[src/rtl/machine_control_pkg.sv]
// Shared constants for the machine-mode trap sequencer: FSM encodings,
// PC-source mux selects, mcause codes and the SYSTEM opcodes it decodes.
package machine_control_pkg;

   typedef enum logic [1:0] {
      ST_RESET       = 2'd0,
      ST_OPERATING   = 2'd1,
      ST_TRAP_TAKEN  = 2'd2,
      ST_TRAP_RETURN = 2'd3
   } state_e;

   localparam logic [1:0] PC_SRC_BOOT   = 2'b00;
   localparam logic [1:0] PC_SRC_MEPC   = 2'b01;
   localparam logic [1:0] PC_SRC_VECTOR = 2'b10;
   localparam logic [1:0] PC_SRC_NEXT   = 2'b11;

   // Exception cause codes (mcause.interrupt = 0)
   localparam logic [3:0] CAUSE_MISALIGNED_INSTR = 4'd0;
   localparam logic [3:0] CAUSE_ILLEGAL_INSTR    = 4'd2;
   localparam logic [3:0] CAUSE_BREAKPOINT       = 4'd3;
   localparam logic [3:0] CAUSE_MISALIGNED_LOAD  = 4'd4;
   localparam logic [3:0] CAUSE_MISALIGNED_STORE = 4'd6;
   localparam logic [3:0] CAUSE_ECALL_M          = 4'd11;

   // Interrupt cause codes (mcause.interrupt = 1)
   localparam logic [3:0] CAUSE_M_SOFTWARE_IRQ   = 4'd3;
   localparam logic [3:0] CAUSE_M_TIMER_IRQ      = 4'd7;
   localparam logic [3:0] CAUSE_M_EXTERNAL_IRQ   = 4'd11;

   localparam logic [31:0] INSTR_ECALL  = 32'h0000_0073;
   localparam logic [31:0] INSTR_EBREAK = 32'h0010_0073;
   localparam logic [31:0] INSTR_MRET   = 32'h3020_0073;

endpackage

[src/rtl/machine_control_trap_priority_enc.sv]
// Combinational trap arbiter: picks the single highest-priority trap source.
// Any exception beats any interrupt; interrupt inputs arrive already gated
// by their enable bits and the global MIE.
module trap_priority_enc
   import machine_control_pkg::*;
(
   input  logic       misaligned_instr_i,
   input  logic       illegal_instr_i,
   input  logic       is_ebreak_i,
   input  logic       is_ecall_i,
   input  logic       misaligned_load_i,
   input  logic       misaligned_store_i,
   input  logic       irq_external_i,
   input  logic       irq_software_i,
   input  logic       irq_timer_i,
   output logic       trap_valid_o,
   output logic       is_interrupt_o,
   output logic [3:0] cause_o
);

   // Fixed-priority chain, highest priority tested first
   always_comb begin
      trap_valid_o   = 1'b1;
      is_interrupt_o = 1'b0;
      cause_o        = 4'd0;
      if (misaligned_instr_i) begin
         cause_o = CAUSE_MISALIGNED_INSTR;
      end else if (illegal_instr_i) begin
         cause_o = CAUSE_ILLEGAL_INSTR;
      end else if (is_ebreak_i) begin
         cause_o = CAUSE_BREAKPOINT;
      end else if (is_ecall_i) begin
         cause_o = CAUSE_ECALL_M;
      end else if (misaligned_load_i) begin
         cause_o = CAUSE_MISALIGNED_LOAD;
      end else if (misaligned_store_i) begin
         cause_o = CAUSE_MISALIGNED_STORE;
      end else if (irq_external_i) begin
         is_interrupt_o = 1'b1;
         cause_o        = CAUSE_M_EXTERNAL_IRQ;
      end else if (irq_software_i) begin
         is_interrupt_o = 1'b1;
         cause_o        = CAUSE_M_SOFTWARE_IRQ;
      end else if (irq_timer_i) begin
         is_interrupt_o = 1'b1;
         cause_o        = CAUSE_M_TIMER_IRQ;
      end else begin
         trap_valid_o = 1'b0;
      end
   end

endmodule

[src/rtl/machine_control.sv]
// Machine-mode trap sequencer: arbitrates exceptions/interrupts, sequences
// trap entry and MRET return, and drives PC-source, CSR strobes and flush.
//
// state          | meaning
// ---------------+--------------------------------------------------------
// ST_RESET       | fetch boot address, flush decode
// ST_OPERATING   | normal execution, trap/MRET decisions (frozen by stall)
// ST_TRAP_TAKEN  | one cycle: capture mepc/mcause, clear MIE, fetch vector
// ST_TRAP_RETURN | one cycle: restore MIE, fetch from mepc
module machine_control
   import machine_control_pkg::*;
(
   input  logic        clk_in,
   input  logic        rst_n_in,
   input  logic [31:0] instr_in,
   input  logic        illegal_instr_in,
   input  logic        misaligned_load_in,
   input  logic        misaligned_store_in,
   input  logic        misaligned_instr_in,
   input  logic        mie_in,
   input  logic        meie_in,
   input  logic        mtie_in,
   input  logic        msie_in,
   input  logic        meip_in,
   input  logic        mtip_in,
   input  logic        msip_in,
   input  logic        stall_in,
   output logic        trap_taken_out,
   output logic        i_or_e_out,
   output logic [3:0]  cause_out,
   output logic        set_epc_out,
   output logic        set_cause_out,
   output logic        mie_clear_out,
   output logic        mie_set_out,
   output logic [1:0]  pc_src_out,
   output logic        flush_out
);

   state_e     state_q, state_d;
   logic [3:0] cause_q;
   logic       i_or_e_q;

   logic       is_ecall, is_ebreak, is_mret;
   logic       irq_ext, irq_sw, irq_tmr;
   logic       trap_valid, trap_is_irq;
   logic [3:0] trap_cause;
   logic       take_trap;

   assign is_ecall  = (instr_in == INSTR_ECALL);
   assign is_ebreak = (instr_in == INSTR_EBREAK);
   assign is_mret   = (instr_in == INSTR_MRET);

   assign irq_ext = mie_in & meie_in & meip_in;
   assign irq_sw  = mie_in & msie_in & msip_in;
   assign irq_tmr = mie_in & mtie_in & mtip_in;

   trap_priority_enc u_prio (
      .misaligned_instr_i (misaligned_instr_in),
      .illegal_instr_i    (illegal_instr_in),
      .is_ebreak_i        (is_ebreak),
      .is_ecall_i         (is_ecall),
      .misaligned_load_i  (misaligned_load_in),
      .misaligned_store_i (misaligned_store_in),
      .irq_external_i     (irq_ext),
      .irq_software_i     (irq_sw),
      .irq_timer_i        (irq_tmr),
      .trap_valid_o       (trap_valid),
      .is_interrupt_o     (trap_is_irq),
      .cause_o            (trap_cause)
   );

   // A trap decision is only made from OPERATING while memory is ready
   assign take_trap = (state_q == ST_OPERATING) && !stall_in && trap_valid;

   // State register
   always_ff @(posedge clk_in or negedge rst_n_in) begin
      if (!rst_n_in) begin
         state_q <= ST_RESET;
      end else begin
         state_q <= state_d;
      end
   end

   // Next-state logic; a pending trap pre-empts a simultaneous MRET
   always_comb begin
      state_d = state_q;
      case (state_q)
         ST_RESET:       state_d = ST_OPERATING;
         ST_OPERATING: begin
            if (!stall_in) begin
               if (trap_valid) begin
                  state_d = ST_TRAP_TAKEN;
               end else if (is_mret) begin
                  state_d = ST_TRAP_RETURN;
               end
            end
         end
         ST_TRAP_TAKEN:  state_d = ST_OPERATING;
         ST_TRAP_RETURN: state_d = ST_OPERATING;
         default:        state_d = ST_RESET;
      endcase
   end

   // Cause / interrupt flag captured only on trap entry, held otherwise
   always_ff @(posedge clk_in or negedge rst_n_in) begin
      if (!rst_n_in) begin
         cause_q  <= 4'd0;
         i_or_e_q <= 1'b0;
      end else if (take_trap) begin
         cause_q  <= trap_cause;
         i_or_e_q <= trap_is_irq;
      end
   end

   assign cause_out  = cause_q;
   assign i_or_e_out = i_or_e_q;

   // Moore output decode from the current state
   always_comb begin
      trap_taken_out = 1'b0;
      set_epc_out    = 1'b0;
      set_cause_out  = 1'b0;
      mie_clear_out  = 1'b0;
      mie_set_out    = 1'b0;
      flush_out      = 1'b0;
      pc_src_out     = PC_SRC_NEXT;
      case (state_q)
         ST_RESET: begin
            flush_out  = 1'b1;
            pc_src_out = PC_SRC_BOOT;
         end
         ST_TRAP_TAKEN: begin
            trap_taken_out = 1'b1;
            set_epc_out    = 1'b1;
            set_cause_out  = 1'b1;
            mie_clear_out  = 1'b1;
            flush_out      = 1'b1;
            pc_src_out     = PC_SRC_VECTOR;
         end
         ST_TRAP_RETURN: begin
            mie_set_out = 1'b1;
            flush_out   = 1'b1;
            pc_src_out  = PC_SRC_MEPC;
         end
         default: begin
            pc_src_out = PC_SRC_NEXT;
         end
      endcase
   end

endmodule

[config.mk]
export PLATFORM = ihp-sg13g2
export DESIGN_NAME = machine_control
export DESIGN_NICKNAME = d
export VERILOG_FILES = /design/src/rtl/machine_control_pkg.sv /design/src/rtl/machine_control_trap_priority_enc.sv /design/src/rtl/machine_control.sv
export SDC_FILE = /design/constraint.sdc
export NUM_CORES = 1
export LEC_CHECK = 0
export ABC_AREA = 0
export BUFFER_PORTS_ARGS = -buffer_cell sg13g2_buf_1
export CORE_AREA = 18 18 81 84
export DETAILED_ROUTE_END_ITERATION = 6
export DIE_AREA = 0 0 99 102
export GPL_ROUTABILITY_DRIVEN = 0
export RECOVER_POWER = 100
export SLEW_MARGIN = 5
export SYNTH_ARGS = -nofsm -noshare
export SYNTH_HDL_FRONTEND = slang
export SYNTH_HIERARCHICAL = 1
export SYNTH_SLANG_ARGS = --single-unit
export TNS_END_PERCENT = 50
[constraint.sdc]
create_clock -name clk_in -period 3.2 [get_ports clk_in]
set_clock_uncertainty 0.05 [all_clocks]
set_input_delay 0.48 -clock clk_in [delete_from_list [all_inputs] [get_ports clk_in]]
set_output_delay 0.48 -clock clk_in [all_outputs]
set_load 0.005 [all_outputs]
==> impl_metrics.yaml, run 1 <==
status:
  status: "completed"
sta:
  slew_violations: 0
  tightest_slew_ns: 0.181
  rsz0062_at_grt: "no"
  fmax_mhz: 514
  finalHoldViolCount: 0
  relSlewSlack: 0.928
  fin_ws_ns: 1.26
  min_period_ns: 1.94
  setup_tns_ns: 0
  finalCritPeriodShare: 0.607
  holdWs_ns: 0.267
  setup_viol: 0
  drv_fanout: 0
logic_synthesis:
  ys_ff_latch: 7
  synth.area.top_cells: "dfrbpq_1 (36%), mux2_1 (9.5%), nor4_1 (5.7%), nor4_2 (4.6%), and3_1 (4.0%)"
  netlist_area_um2: 956
  synth_cell_types: 20
  ys_seq_area_frac: 0.359
  synth_area_per_cell_um2: 14.7
  synth_top_area_frac: 0.359
  synthCells: 65
  synthesis.nets: 111
  synth_top_area_cell: "dfrbpq_1"
  yosysWarnings: 4
die:
  die_h_um: 102
  pin_count: 59
  taps: 0
  core_region_area_mm2: 0.00401
  initial_utilization: 0.238
  die_area_mm2: 0.0101
  rows: 17
  die-width_um: 99
route:
  via_per_inst: 5.19
  drc: 0
  drtIter0Drc: 50
  dr.pass1.iters: 4
  finalWirelength_mm: 2.95
  dr_total_vias: 633
  ant_nets: 0
  wire_per_inst_um: 24.2
power:
  p_clk_frac: 0.176
  p_sw_frac: 0.192
  p_leak_nw: 168
  p_int_uw: 173
  powerDensity_mw_per_mm2: 158
  power_frac_seq: 0.614
  ir_worst_vdd_mv: 0.618
  p_switching_uw: 41.1
  power_uw: 214
  combPwrFrac: 0.210
setup_path:
  crit_path_end: "cause_out[3]"
  path_class: "in2reg"
  start_kind: "input pin"
  required_ns: 3.18
  crit_arrival_ns: 1.93
  critical_path.max_stage_delay_ns: 0.21
  crit_family: "simple AND/OR/NAND/NOR gates"
  cp_cell_sequence: "buf_1, or4_1, nor4_1, nand4_1, nor3_1, or2_1, or3_1, or4_1, and2_1, mux2_1"
  worstRegToRegCells: 4
  cp-end-kind: "flip-flop"
  startpoint: "instr_in[19]"
  crit_buf_inv: 1
  rr_startpoint: "state_q[0]"
  crit_top_cell: "or4_1"
  cpMaxStageDelayCell: "nor3_1"
  r2r-end: "cause_out[3]"
  rrSetupSlack_ns: 2.24
  cp_max_fo: 6
  worst-path-stages: 10
clock_tree:
  cts_tree: "done"
  cts_hold_buffers: 0
  cts_root_buffer: "buf_2"
  cts_made_buffers: 3
  cts_setup_buffers: 0
  path_clk_slew_ns: 0.04
  clock_sinks: 7
  htreeDepth: 1
  clock_latency_ns: 0.14
  cts-resized-gates: 0
  max-clock-path-buffers: 2
grt:
  grt.total_usage: 0.0412
  antenna_found_initial: 0
  grt_pass1_wl_mm: 4.41
  grt_max_degree: 8
  grt_overflow_total: 0
  grt_pass1_vias: 680
layout:
  syn_to_final_growth_pct: 42.3
  finish.utilization: 0.339
  finalNonFillerCells: 122
  final_cell_area_mm2: 0.00136
  layout-drive-gt1-share: 0.0328
  n_antenna_cell: 0
  final_nets: 169
job:
  maxCapViolCount: 0
place:
  place_inst: 118
  placed_cell_area_mm2: 0.00134
  hpwlAfterDp_mm: 2.80
  place_ws_ns: 1.10
  portBuffers: 58
min_path:
  hold_path.class: "reg2reg"
-- synthesized netlist by cell type --
library cell and count:
dfrbpq_1 7, mux2_1 5, nor4_1 5, and2_1 4
buf_1 4, nand2_1 4, nor2_1 4, nor3_1 4
a21oi_1 3, and3_1 3, nand2b_1 3, or2_1 3
or3_1 3, inv_1 2, nand4_1 2, nor2b_1 2
nor4_2 2, o21ai_1 2, or4_1 2, buf_2 1
-- power groups by stage --
stage	Clock (mW)	Combinational [mW]	Sequential [mW]
floorplan	0	0.0222	0.133
global placement	0	0.0451	0.133
detailed placement	0	0.0464	0.133
CTS	0.0386	0.0464	0.132
global route	0.0413	0.0513	0.132
finish	0.0378	0.0451	0.132
-- per-layer routing --
| layer | track usage | routed length (um) |
|---|---|---|
| Metal2 | 0.0889 | 1250 |
| Metal3 | 0.0766 | 1640 |
| Metal4 | 0 | 59 |
| Metal5 | 0 | 0 |
-- cell usage in the layout (no fill, tap or decap) --
master    netlist  final
nor2_1          4      4
mux2_1          5      5
buf_1           4     58
nor3_1          4      4
and3_1          3      3
nand2_1         4      4
nand2b_1        3      3
or2_1           3      3
nor2b_1         2      2
or3_1           3      3
o21ai_1         2      2
a21oi_1         3      3
dfrbpq_1        7      7
or4_1           2      2
and2_1          4      4
nor4_2          2      1
inv_1           2      3
buf_2           1      3
nor4_1          5      6
nand4_1         2      2
-- state kept, by name, indices dropped and copies added (netlist names) --
name and flops:
state_q 2, i_or_e_out 1, cause_out 4
-- worst register-to-register path, stage by stage, from the launching register on --
cell	delay, ns
dfrbpq_1	0.20
nand2b_1	0.11
nor2_1	0.11
and2_1	0.20
mux2_1	0.19
-- worst min-delay path by stage --
stage	startpoint	endpoint	depth (start not counted)
5_1_grt	cause_out[1]	cause_out[1]	1
2_1_floorplan	cause_out[0]	cause_out[0]	1
6_report	cause_out[3]	cause_out[3]	1
4_1_cts	cause_out[1]	cause_out[1]	1
3_3_place_gp	cause_out[1]	cause_out[1]	1
3_5_place_dp	cause_out[1]	cause_out[1]	1
-- cell families after synthesis --
logic type / count (synthesis) / share of synthesized area
AOI/OAI and AO/OA: 5 / 0.0474
buffers and inverters: 7 / 0.0512
DFF: 7 / 0.359
muxes: 5 / 0.0949
and+or+nand+nor: 41 / 0.448
-- area by class of cell --
cell class / count / area (um^2)
multi-input combinational: 51 / 553
inverter: 2 / 10.9
clock buffer: 3 / 27.2
timing repair buffer: 58 / 421
clock inverter: 1 / 5.44
fill: 282 / 2650
sequential: 7 / 343
(Power assumes the default switching activity.)
==> run 2: changes to the inputs <==
==> constraint.sdc (replaced) <==
create_clock -name clk_in -period 1.7 [get_ports clk_in]
set_clock_uncertainty 0.05 [all_clocks]
set_input_delay 0.255 -clock clk_in [delete_from_list [all_inputs] [get_ports clk_in]]
set_output_delay 0.255 -clock clk_in [all_outputs]
set_load 0.005 [all_outputs]
==> run 2 against run 1 <==
Power is 88% higher. Sequential power rose by 88%. Clock power up 87%. Largest cell class unchanged. Largest power group unchanged. Highest routed layer unchanged.
==> impl_metrics.yaml, run 2 (same netlist as run 1, synthesis figures left out) <==
route:
  dr.pass1.iters: 4
  via_per_inst: 4.77
  wirelength_metal2_mm: 1.19
  dr_total_vias: 606
  drtIter0Drc: 45
  wire_per_inst_um: 22.2
  wl_metal3_mm: 1.61
  ant_nets: 0
  metal4_length_um: 28
  drc: 0
  finalWirelength_mm: 2.82
layout:
  n_antenna_cell: 0
  syn_to_final_growth_pct: 49.7
  layout-drive-gt1-share: 0.0709
  final_nets: 174
  largest_reg_flops: 4
  final_common_cell: "buf_1"
  layout_common_cells: "buf_1 (62), dfrbpq_1 (7), nor4_1 (5), mux2_1 (5)"
clock_tree:
  cts_made_buffers: 3
  max-clock-path-buffers: 2
  htreeDepth: 1
  clock_sinks: 7
  cts_setup_buffers: 0
  path_clk_slew_ns: 0.04
  cts_tree: "done"
  clock_latency_ns: 0.15
  cts_hold_buffers: 0
  cts-resized-gates: 0
  cts_root_buffer: "buf_2"
power:
  power_uw: 404
  p_leak_nw: 168
  ir_worst_vdd_mv: 0.414
  powerDensity_mw_per_mm2: 282
status:
  status: "completed"
setup_path:
  cp-end-kind: "flip-flop"
  path_class: "in2reg"
  crit_arrival_ns: 1.52
  critical_path.max_stage_delay_ns: 0.21
  cp_cell_sequence: "buf_1, or4_1, nor4_2, nand4_1, buf_4, nor3_2, or2_1, or3_1, or4_1, and2_2, mux2_1"
  required_ns: 1.68
  cp_max_fo: 6
  start_kind: "input pin"
  cpMaxStageDelayCell: "or4_1"
  crit_buf_inv: 2
  crit_family: "simple AND/OR/NAND/NOR gates"
  crit_top_cell: "or4_1"
grt:
  grt_max_degree: 8
  antenna_found_initial: 0
  grt_pass1_vias: 709
  grt_pass1_wl_mm: 4.49
  grt.total_usage: 0.0413
  grt_overflow_total: 0
die:
  pin_count: 59
  taps: 0
  die-width_um: 99
  die_area_mm2: 0.0101
  initial_utilization: 0.238
  rows: 17
  core_region_area_mm2: 0.00401
  die_h_um: 102
sta:
  slew_violations: 0
  min_period_ns: 1.54
  finalCritPeriodShare: 0.905
  drv_fanout: 0
  finalHoldViolCount: 0
  fmax_mhz: 650
  rsz0062_at_grt: "no"
  setup_viol: 0
  tightest_slew_ns: 0.179
  relSlewSlack: 0.928
  holdWs_ns: 0.249
job:
  maxCapViolCount: 0
place:
  portBuffers: 58
  hpwlAfterDp_mm: 2.68
min_path:
  hold_path.class: "in2reg"
## run 2: final timing paths
| path | start | to | slack (ns) | cells past startpoint |
|---|---|---|---|---|
| worst max-delay path | instr_in[19] | cause_out[3] | 0.16 | 11 |
| worst min-delay path | instr_in[29] | state_q[1] | 0.25 | 3 |
| worst max register to register | state_q[0] | cause_out[3] | 0.79 | 4 |
| worst min register to register | cause_out[0] | cause_out[0] | 0.27 | 1 |
| max in group asynchronous | rst_n_in | state_q[1] | 1.22 | 1 |
| min in group asynchronous | rst_n_in | i_or_e_out | 0.36 | 1 |
## run 2: final cells by class
type                    count  area (um^2)
inverters                   2         10.9
clock inverters             1         5.44
repair buffers             63          464
fillers                   263         2580
flip-flops and latches      7          343
multi-input cells          51          581
clock buffers               3         27.2
## run 2: routing by layer
metal,GRT usage,share of wire,vias up
Metal1,-,-,360
Metal2,0.0874,0.42,239
Metal3,0.0780,0.57,7
Metal4,0,0.0099,0
Metal5,0,0,-
## run 2: metrics by stage
step / cell area (um^2) / setup WS (ns) / cells / setup TNS [ns] / utilization
after floorplan: 971 / 0.0160 / 65 / 0 / -
after global placement: 1400 / -0.00827 / 123 / -0.0395 / 0.348
after detailed placement: 1400 / -0.0477 / 123 / -0.236 / 0.348
after CTS: 1430 / 0.105 / 127 / 0 / 0.357
after global routing: 1430 / 0.0415 / 127 / 0 / 0.357
final: 1430 / 0.162 / 127 / 0 / 0.357
## run 2: power by group
part	switching, mW	total (mW)	internal (mW)
Combinational	0.0375	0.0857	0.0483
Clock	0.0341	0.0707	0.0365
Sequential	0.00524	0.248	0.242
Total	0.0768	0.404	0.327
## run 2: worst reg2reg max path: cells and delay by family, from the launching register on
kind	cells	stage delay (ns)
multiplexers	1	0.17
AND/OR/NAND/NOR	3	0.38
flip-flops	1	0.20
